<file path="src/rtl/wb_stage.sv">
// wb_stage: M/W writeback latches feeding the register-file write port,
// plus operand bypass to decode, load-use detection and a retire counter.
module wb_stage (
  input  logic        Clk,
  input  logic        Rst,
  input  logic        ExValid,
  input  logic        ExRegWre,
  input  logic        ExMemRead,
  input  logic [3:0]  ExWriteReg,
  input  logic [15:0] ExResult,
  input  logic [15:0] MemRdData,
  input  logic        Stall,
  input  logic        Flush,
  input  logic [3:0]  Rs,
  input  logic [3:0]  Rt,
  input  logic [15:0] RfData1,
  input  logic [15:0] RfData2,
  output logic        RegWre,
  output logic [3:0]  WriteReg,
  output logic [15:0] WriteData,
  output logic [15:0] FwdData1,
  output logic [15:0] FwdData2,
  output logic        LoadUseStall,
  output logic [15:0] RetireCount
);

  // Register encodings shared with the register file.
  localparam logic [3:0] REG0 = 4'd0;
  localparam logic [3:0] T    = 4'd14;
  localparam logic [3:0] PC   = 4'd15;

  typedef struct packed {
    logic        valid;
    logic        regwre;
    logic        load;
    logic [3:0]  dst;
    logic [15:0] data;
  } stage_t;

  localparam stage_t BUBBLE = '0;

  stage_t      m_q, m_d, w_q, w_d, m_adv;
  logic [15:0] cnt_q, cnt_d;
  logic        reg_wre;

  // Value a producer presents to consumers; T reads back as a flag.
  function automatic logic [15:0] eff_val(input stage_t s);
    if (s.dst == T) return {15'b0, (s.data == 16'h0000)};
    return s.data;
  endfunction

  always_comb begin
    m_adv = m_q;
    if (m_q.load) m_adv.data = MemRdData;
    m_d = m_q;
    w_d = m_adv;
    if (Flush) begin
      m_d = BUBBLE;
    end else if (Stall) begin
      w_d = BUBBLE;
    end else begin
      m_d = {ExValid, ExRegWre, ExMemRead, ExWriteReg, ExResult};
    end
  end

  assign reg_wre = w_q.valid & w_q.regwre & (w_q.dst != REG0);
  assign cnt_d   = cnt_q + {15'b0, reg_wre};

  always_ff @(posedge Clk or negedge Rst) begin
    if (!Rst) begin
      m_q   <= BUBBLE;
      w_q   <= BUBBLE;
      cnt_q <= 16'h0000;
    end else begin
      m_q   <= m_d;
      w_q   <= w_d;
      cnt_q <= cnt_d;
    end
  end

  assign RegWre      = reg_wre;
  assign WriteReg    = w_q.dst;
  assign WriteData   = w_q.data;
  assign RetireCount = cnt_q;

  logic [1:0][3:0]  src;
  logic [1:0][15:0] rf_rd;
  logic [1:0][15:0] fwd;

  assign src   = {Rt, Rs};
  assign rf_rd = {RfData2, RfData1};

  // A load in M has no data yet; the hazard logic holds decode instead.
  for (genvar gi = 0; gi < 2; gi++) begin : g_fwd
    logic pinned, m_hit, w_hit;
    assign pinned = (src[gi] == REG0) | (src[gi] == PC);
    assign m_hit  = m_q.valid & m_q.regwre & ~m_q.load & (m_q.dst == src[gi]);
    assign w_hit  = w_q.valid & w_q.regwre & (w_q.dst == src[gi]);
    assign fwd[gi] = pinned ? rf_rd[gi] :
                     m_hit  ? eff_val(m_q) :
                     w_hit  ? eff_val(w_q) : rf_rd[gi];
  end

  assign FwdData1 = fwd[0];
  assign FwdData2 = fwd[1];

  assign LoadUseStall = m_q.valid & m_q.regwre & m_q.load & (m_q.dst != REG0) &
                        ((m_q.dst == Rs) | (m_q.dst == Rt));

endmodule
</file>
<file path="config.mk">
export PLATFORM = asap7
export DESIGN_NAME = wb_stage
export DESIGN_NICKNAME = d
export VERILOG_FILES = /design/src/rtl/wb_stage.sv
export SDC_FILE = /design/constraint.sdc
export NUM_CORES = 1
export LEC_CHECK = 0
export BUFFER_PORTS_ARGS = -buffer_cell BUFx3_ASAP7_75t_R
export CORE_MARGIN = 1
export CORE_UTILIZATION = 45
export CORNER = TC
export CTS_BUF_LIST = BUFx8_ASAP7_75t_R
export CTS_CLUSTER_SIZE = 14
export DETAILED_ROUTE_END_ITERATION = 10
export GPL_ROUTABILITY_DRIVEN = 0
export GPL_TIMING_DRIVEN = 0
export HOLD_SLACK_MARGIN = 3.0
export PLACE_DENSITY = 0.73
export SYNTH_ARGS = -nofsm -noshare
export SYNTH_HDL_FRONTEND = slang
export SYNTH_SLANG_ARGS = --single-unit
</file>
<file path="constraint.sdc">
# times in ps, capacitances in fF
create_clock -name Clk -period 760 [get_ports Clk]
set_input_delay 76 -clock Clk [delete_from_list [all_inputs] [get_ports Clk]]
set_output_delay 76 -clock Clk [all_outputs]
set_load 10 [all_outputs]
</file>
Word-level counts from Yosys, hierarchy flattened:

Index checks and enable logic that the tools add are counted.

* register bits: 61
* output and inout port bits: 70

* add/sub/neg operators: 1
* eq/ne operators: 9
* multiplexer cells: 17
* bitwise operators: 15
* reductions and logical operators: 6

Operator list (count)
* 2-to-1 mux 16 bit: 11
* 2-to-1 mux 23 bit: 4
* logical NOT 16 bit: 2
* adder 16 x 1 -> 16 bit: 1
* equality test 4 bit: 4
* equality test 4 bit, second input constant: 4
* bitwise AND 1 bit: 11
* logical NOT 4 bit: 2
* nonzero test 4 bit: 2
* bitwise OR 1 bit: 3
* 2-to-1 mux 1 bit: 2
* != test 2 x 1 -> 1 bit, second input constant: 1
* NOT 1 bit: 1

Depth between registers and ports, before layout:

Gate-level depths: netlist (run 1).

* depth after elaboration: 6
* depth in mapped cells: 8

Worst setup path after synthesis (run 1):

No wires, ideal clock.

* path kind: register -> output
* start point: reg w_q, in the netlist WriteReg[0]
* end point: out FwdData1[10]
* data arrival time: 310.4 ps
* required time: 684.0 ps
* path slack: 373.6 ps
* stages on the path, launching flop included: 8
* cell sequence: DFFASRHQNx1 -> XNOR2x2 -> OR3x1 -> OR2x2 -> BUFx3 -> AOI21x1 -> BUFx3 -> OA22x2

* word-level cells in the longest chain between the ends: 6
* elaborated cells between the ends (all ways): 8
* classes of those cells: 2 x eq/ne; 5 x mux; 1 x bitwise

Ends and longest elaborated chain
* start: declaration: line 42 `stage_t m_q, m_d, w_q, w_d, m_adv;`
* start signal: assignment: line 76 `w_q <= w_d;`
* equality test 4 bit: line 48 `if (s.dst == T) return {15'b0, (s.data == 16'h0000)};`
* 2-to-1 mux 1 bit: line 48
* 2-to-1 mux 16 bit: line 49 `return s.data;`
* 2-to-1 mux 16 bit *: line 101 `w_hit ? eff_val(w_q) : rf_rd[gi];`
* 2-to-1 mux 16 bit *: line 100 `m_hit ? eff_val(m_q) :`
* 2-to-1 mux 16 bit *: line 99 `assign fwd[gi] = pinned ? rf_rd[gi] :`
* end: declaration: line 21 `output logic [15:0] FwdData1,`

Mark *: on every way between the ends. The rest lies on a longest branch, timed or not.

Worst setup path after layout (run 1):

* start point: reg m_q, in the netlist m_adv[18]
* end point: out FwdData2[9]

* word-level cells in the longest chain between the ends: 5
* elaborated cells between the ends (all ways): 7
* classes of those cells: 2 x eq/ne; 4 x mux; 1 x bitwise

Ends and longest elaborated chain
* start: declaration: line 42
* start signal: assignment: line 75 `m_q <= m_d;`
* equality test 4 bit: line 48
* 2-to-1 mux 1 bit: line 48
* 2-to-1 mux 16 bit: line 49
* 2-to-1 mux 16 bit *: line 100
* 2-to-1 mux 16 bit *: line 99
* end: declaration: line 22 `output logic [15:0] FwdData2,`

Marked as above.

==> results of run 1 <==
-- power by group --
part | switching [uW] | internal, uW
logic | 44.8 | 37.4
registers | 4.46 | 65.2
clock network | 37.4 | 51.7
total | 86.6 | 154
-- cell families after synthesis --
kind of cell / share of synthesized area, %
AO/OA/AOI/OAI: 23.73
XOR/XNOR: 6.851
buffers and inverters: 10.08
flip-flops: 35.05
other: 0.06630
AND/OR/NAND/NOR: 24.22
-- worst min path at each step --
stage / start / end
2_1_floorplan: Rst / RetireCount[0]
3_3_place_gp: RetireCount[9] / RetireCount[9]
3_5_place_dp: RetireCount[9] / RetireCount[9]
4_1_cts: Rst / RetireCount[7]
5_1_grt: Rst / RetireCount[10]
6_report: Rst / RetireCount[10]
-- stage by stage --
stage | cells | power [uW] | setup WS [ps]
floorplan | 578 | 128.0 | 373.6
global placement | 818 | 152.5 | 325.2
detailed placement | 818 | 153.2 | 323.2
CTS | 834 | 241.8 | 282.2
global route | 834 | 247.9 | 267.1
finish | 834 | 240.9 | 279.8
-- state kept, by name (all words and copies together) (netlist names) --
name and cells:
RetireCount 16, WriteData 16, m_q 16, m_adv 7, WriteReg 4, w_q 2
-- final cells by class --
class                   instances  share of cell area [%]
plain buffers                  50                   4.334
repair buffers                152                   15.32
clock buffers                  11                   2.217
multi-input cells             340                   41.66
well taps                      88                   2.956
inverters                      66                   3.326
flip-flops and latches         61                   26.64
tie cells                      61                   3.074
clock inverters                 5                  0.4704
-- synthesized netlist by cell type --
library cell             number
AND2x2_ASAP7_75t_R           84
AND3x1_ASAP7_75t_R           17
AND4x1_ASAP7_75t_R           14
AND4x2_ASAP7_75t_R            1
AND5x1_ASAP7_75t_R            4
AO21x1_ASAP7_75t_R           52
AO221x1_ASAP7_75t_R          16
AO22x1_ASAP7_75t_R            1
AOI21x1_ASAP7_75t_R           3
BUFx2_ASAP7_75t_R            46
BUFx3_ASAP7_75t_R             3
BUFx6f_ASAP7_75t_R            1
DFFASRHQNx1_ASAP7_75t_R      61
INVx1_ASAP7_75t_R            66
NAND2x1_ASAP7_75t_R           5
NAND3x1_ASAP7_75t_R           1
NOR2x1_ASAP7_75t_R           13
OA211x2_ASAP7_75t_R           4
OA21x2_ASAP7_75t_R           30
OA22x2_ASAP7_75t_R           15
OA31x2_ASAP7_75t_R            7
OAI21x1_ASAP7_75t_R           9
OR2x2_ASAP7_75t_R             9
OR3x1_ASAP7_75t_R            15
OR4x1_ASAP7_75t_R             7
OR5x1_ASAP7_75t_R             5
TIEHIx1_ASAP7_75t_R           1
XNOR2x1_ASAP7_75t_R           2
XNOR2x2_ASAP7_75t_R          14
XOR2x2_ASAP7_75t_R           12
-- worst register-to-register path, delay by kind of cell, from the launching register on --
| kind | cells | stage delay (ps) |
|---|---|---|
| and+or+nand+nor | 4 | 202 |
| buffers and inverters | 1 | 30 |
| xor gates and xnor gates | 1 | 15 |
| DFF | 1 | 67 |
-- routing by layer --
layer	wire length, um	global-route usage (%)	up-vias
M1	-	-	2122
M4	190	2.631	91
M7	0	0	-
M5	91	4.414	0
M6	0	0	0
M2	591	22.11	2892
M3	756	19.66	409
==> metrics.log, run 1 <==
[metrics] combined area of the multi-input logic cells: 36.16 um^2
[metrics] ant diodes: 0
[metrics] most used cells in the layout excluding fill and tap cells: BUFx3_ASAP7_75t_R, AND2x2_ASAP7_75t_R, INVx1_ASAP7_75t_R
[metrics] critical path class: flop to primary output
[metrics] critical path launch point: m_adv[18]
[metrics] buffers from clock root to sink, at most: 2
[metrics] TritonRoute pass-1 iters: 4
[metrics] Final #Nets: 824
[metrics] Worst R2R Path Depth: 6
[metrics] post-synth design cell area: 65.98 um^2
[metrics] highest attainable clock frequency: 2.082 GHz
[metrics] syn avg cell area: 0.1274 um^2
[metrics] launch instance of the worst register-to-register path: WriteReg[3]
[metrics] Crit Reg-Reg Endpoint: RetireCount[15]
[metrics] min cycle time layout: 480.2 ps
[metrics] CTS tree: done
[metrics] Max stage delay on crit path: 74 ps
[metrics] share of synthesized area occupied by flip-flops and latches: 35.05%
[metrics] Hold Violations, Final: 0
[metrics] end of the critical path: FwdData2[9]
[metrics] Max Slew Vio Count: 0
[metrics] vias in the first global route: 5210
[metrics] data arrival time of the critical path: 404 ps
[metrics] cell repeated most along the worst path: BUFx2_ASAP7_75t_R
[metrics] share of layout cells above drive strength 1: 52.82%
[metrics] initial core utilization: 46.12%
[metrics] H-Tree Level Count: 3
[metrics] cell family with the largest share of critical-path delay: buffers and inverters
[metrics] cell at the root of the clock tree: BUFx8_ASAP7_75t_R
[metrics] clock network latency to the later pin of the worst-skew pair: 53 ps
[metrics] Worst path depth: 8
[metrics] Buf/Inv on CP: 3
[metrics] post-synth top area cell: DFFASRHQNx1_ASAP7_75t_R
[metrics] Die Footprint: 199.0 um^2
[metrics] post-cts repair resize count: 0
[metrics] commonest non-fill, non-tap cell in the layout: BUFx3_ASAP7_75t_R
[metrics] horizontal die dimension: 14.11 um
[metrics] sum of negative setup slack: 0 ps
[metrics] required time of the critical path: 684 ps
[metrics] DRT antenna net count: 0
[metrics] Die Span Y: 14.11 um
[metrics] post-synthesis register bit count: 61
[metrics] total congestion overflow after global routing: 0
[metrics] DRC violation total after the first TritonRoute iteration: 149
[metrics] core box area: 143.1 um^2
[metrics] total non-filler cell area in the finished layout: 86.79 um^2
[metrics] setup repair after global routing missed its margin: false
[metrics] Row Count: 44
[metrics] run status: finished clean
[metrics] wire length of the first global-routing pass: 2511 um
[metrics] cts-stage hold buffer count: 0
[metrics] sequential cell area: 23.12 um^2
[metrics] IO Port Bufs: 152
[metrics] category of the worst setup path capture point: primary output
[metrics] Area after DPL: 84.46 um^2
[metrics] skew final: 3.213 ps
[metrics] Synth top area share: 35.05%
[metrics] leak pwr: 0.07640 uW
[metrics] worst slack on hold paths: 41.64 ps
[metrics] setup bufs post-CTS: 0
[metrics] worst-path cell with the longest stage delay: DFFASRHQNx1_ASAP7_75t_R
[metrics] layout overhead on the synthesized area: 31.56%
[metrics] worst vdd rail ir drop: 0.0009246 V
[metrics] post-DP HPWL: 1373 um
[metrics] GRT Util Overall: 9.975%
[metrics] number of vias after detailed routing: 5514
[metrics] number of maximum-capacitance constraint violations: 0
[metrics] ratio of routed vias to standard cells: 6.612
[metrics] number of endpoints failing setup at the final stage: 0
[metrics] CTS clk-pin slew, worst paths: 15 ps
[metrics] normalized max-slew margin: 40.32%
[metrics] Tightest Pin Transition: 191.0 ps
[metrics] P per Cell Area: 2776 nW/um^2
[metrics] remaining design rule violation count: 0
[metrics] element type at the critical path start: flop
[metrics] Critical Path, Cell by Cell: XOR2x2 > AND4x1 > BUFx2 > NAND2x1 > AOI21x1 > BUFx2 > OA22x2 > BUFx3
[metrics] fill cell total of the finished layout: 805
[metrics] num ports: 153
[metrics] maximum number of pins on one net before global-route repair: 62
[metrics] clock sink count: 61
[metrics] share of the clock period used by the worst path: 63.19%
[metrics] CP max FO: 10
[metrics] Hold WC Path Type: input port to asynchronous set/reset pin
[metrics] synth top area cells: DFFASRHQNx1_ASAP7_75t_R, AND2x2_ASAP7_75t_R, AO21x1_ASAP7_75t_R
[metrics] yosys warns: 1
[metrics] clock buffers created by TritonCTS: 9
[metrics] wire length per cell: 1.954 um
[metrics] share of the core filled with cells: 60.67%
[metrics] Routed Wire Length: 1630 um
[metrics] Cell variety after synth: 30
[metrics] synthesized instance count: 518
[metrics] worst-case register-to-register setup slack: 429 ps
Power figures use the tool's default switching activity.
==> run 2, diff against run 1 <==
PLACE_DENSITY = 0.75   (was 0.73)
clock period = 400 ps   (was 760 ps; I/O delays follow)
==> run 2 against run 1 <==
Against the previous run:
- power rose by 86%
- non-clock buffer count rose by 11
- final area is 2.5% higher
- worst hold slack worse by 37 ps
- clock skew fell by 0.069 ps
- first-iteration DRC count down 18%
- die area unchanged
- sequential cell count unchanged
- critical path depth is the same
- via count is 0.15% lower
- combinational power increased by 96%
==> metrics.log, run 2 (synthesis gave the netlist of run 1 again) <==
[metrics] M4 wire len: 175 um (-7.9%)
[metrics] DRT antenna net count: 0 (unchanged)
[metrics] proportion of power drawn by combinational gates: 35.8% (+1.7 points)
[metrics] wire length of the first global-routing pass: 2584 um (+2.9%)
[metrics] Hold WC Path Type: input port to asynchronous set/reset pin
[metrics] IO Port Bufs: 152 (unchanged)
[metrics] Tightest Pin Transition: 214.9 ps (+23.93 ps)
[metrics] post-DP HPWL: 1381 um (+0.65%)
[metrics] clock buffers created by TritonCTS: 9 (unchanged)
[metrics] fill cell total of the finished layout: 797 (-0.99%)
[metrics] maximum number of pins on one net before global-route repair: 62 (unchanged)
[metrics] horizontal die dimension: 14.11 um (unchanged)
[metrics] Routed Wire Length: 1652 um (+1.3%)
[metrics] total congestion overflow after global routing: 0 (unchanged)
[metrics] share of layout cells above drive strength 1: 54.17% (+1.4 points)
[metrics] core box area: 143.1 um^2 (unchanged)
[metrics] post-route M2 wirelength: 616 um (+4.2%)
[metrics] Die Span Y: 14.11 um (unchanged)
[metrics] WL M3: 766 um (+1.3%)
[metrics] launch instance of the worst register-to-register path: WriteReg[1]
[metrics] Die Footprint: 199.0 um^2 (unchanged)
[metrics] most used cells in the layout excluding fill and tap cells: BUFx3_ASAP7_75t_R, AND2x2_ASAP7_75t_R, INVx1_ASAP7_75t_R
[metrics] num ports: 153 (unchanged)
[metrics] clock sink count: 61 (unchanged)
[metrics] number of maximum-capacitance constraint violations: 0 (unchanged)
[metrics] GRT Util Overall: 10.14% (+0.17 points)
[metrics] leak pwr: 0.08130 uW (+6.4%)
[metrics] CTS tree: done
[metrics] remaining design rule violation count: 0 (unchanged)
[metrics] P per Cell Area: 5043 nW/um^2 (+82%)
[metrics] DRC violation total after the first TritonRoute iteration: 122 (-18%)
[metrics] Net Sw Power: 156.3 uW (+80%)
[metrics] H-Tree Level Count: 3 (unchanged)
[metrics] clock network latency to the later pin of the worst-skew pair: 52 ps (about the same)
[metrics] sequential cell area: 23.12 um^2 (unchanged)
[metrics] sum of negative setup slack: 0 ps (unchanged)
[metrics] internal cell power: 292.4 uW (+90%)
[metrics] critical path class: flop to primary output
[metrics] critical path launch point: m_adv[16]
[metrics] Final #Nets: 835 (+1.3%)
[metrics] data arrival time of the critical path: 352 ps (-52 ps)
[metrics] element type at the critical path start: flop
[metrics] sw frac: 34.82% (-1.1 points)
[metrics] CTS clk-pin slew, worst paths: 13 ps (-2 ps)
[metrics] skew final: 3.144 ps (-0.06895 ps)
[metrics] number of vias after detailed routing: 5506 (-0.15%)
[metrics] layout overhead on the synthesized area: 34.87%
[metrics] number of endpoints failing setup at the final stage: 0 (unchanged)
[metrics] vias in the first global route: 5420 (+4.0%)
[metrics] TritonRoute pass-1 iters: 3 (-1)
[metrics] worst vdd rail ir drop: 0.001526 V (+65%)
[metrics] combined area of the multi-input logic cells: 36.61 um^2 (+1.3%)
[metrics] commonest non-fill, non-tap cell in the layout: BUFx3_ASAP7_75t_R
[metrics] category of the worst setup path capture point: primary output
[metrics] required time of the critical path: 360 ps (-324 ps)
[metrics] worst slack on hold paths: 4.810 ps (-36.84 ps)
[metrics] CP max FO: 10 (unchanged)
[metrics] Row Count: 44 (unchanged)
[metrics] share of the clock period used by the worst path: 98.02%
[metrics] min cycle time layout: 392.1 ps
[metrics] fraction of power consumed by the clock network: 34.7% (-2.2 points)
[metrics] ratio of routed vias to standard cells: 6.531 (-1.2%)
[metrics] Max Slew Vio Count: 0 (unchanged)
[metrics] normalized max-slew margin: 32.84% (-7.5 points)
[metrics] Seq pwr share: 29.5% (+0.6 points)
[metrics] ant diodes: 0 (unchanged)
[metrics] buffers from clock root to sink, at most: 2 (unchanged)
[metrics] run status: finished clean
[metrics] initial core utilization: 46.12% (unchanged)
[metrics] Hold Violations, Final: 0 (unchanged)
[metrics] wire length per cell: 1.960 um (+0.27%)
[metrics] Worst R2R Path Depth: 6 (unchanged)
[metrics] highest attainable clock frequency: 2.550 GHz
[metrics] cell at the root of the clock tree: BUFx8_ASAP7_75t_R
[run 2: cell types whose count changed in the layout (fill, tap and decap cells not counted), sizes merged]
cell,previous run,this run
BUF,213,224
INV,71,69
[run 2: per-layer routing]
| metal | GRT usage [%] | share of wire [%] |
|---|---|---|
| M2 | 22.10 | 37 |
| M3 | 20.31 | 46 |
| M4 | 3.278 | 11 |
| M5 | 3.844 | 5.6 |
| M6 | 0 | 0 |
| M7 | 0 | 0 |
[run 2: worst paths after layout]
check                                       end  slack, ps
worst max register to register  RetireCount[15]         73
min in group Clk                      m_adv[22]         23
worst min register to register   RetireCount[9]         62
max in group asynchronous               m_q[10]        333
worst min-delay path               WriteData[2]          5
worst max-delay path                FwdData2[2]          8
[run 2: critical path: stages (launching register included)]
cell                     delay, ps
DFFASRHQNx1_ASAP7_75t_R         67
BUFx3_ASAP7_75t_R               25
INVx1_ASAP7_75t_R               14
OR4x2_ASAP7_75t_R               60
BUFx6f_ASAP7_75t_R              28
AND3x1_ASAP7_75t_R              23
AO221x1_ASAP7_75t_R             31
OA21x2_ASAP7_75t_R              19
BUFx3_ASAP7_75t_R               28
[run 2: power by group through the flow]
stage	clock network, uW	logic [uW]	registers [uW]
after floorplan	0	110	133
after global placement	0	155	135
after detailed placement	0	156	135
after CTS	157	159	132
after global routing	163	166	133
final	156	161	132
[run 2: timing repair]
action | 4_1_cts | 5_1_grt
setup endpoints to repair | 32 | 32
pin swaps | 6 | 5
hold buffers | 0 | 0
gates resized for setup | 17 | 26
setup buffers | 12 | 1
[run 2: area by class of cell]
cell class / count / area share, %
multi-input combinational: 340 / 41.14
clock inverter: 3 / 0.1802
sequential: 61 / 25.99
clock buffer: 11 / 2.163
inverter: 66 / 3.244
timing repair buffer: 165 / 16.81
buffer: 48 / 4.588
tie: 61 / 2.999
tap: 88 / 2.884
[run 2: stage by stage]
stage / cells / power (uW) / cell area, um^2 / utilization, % / worst slack, ps
after floorplan: 578 / 243.2 / 68.60 / - / 49.55
after global placement: 818 / 289.8 / 84.46 / 59.04 / 18.31
after detailed placement: 818 / 290.9 / 84.46 / 59.04 / 13.52
after CTS: 842 / 448.0 / 87.93 / 61.47 / 1.306
after global routing: 843 / 462.5 / 88.98 / 62.20 / -1.297
final: 843 / 448.7 / 88.98 / 62.20 / 7.907
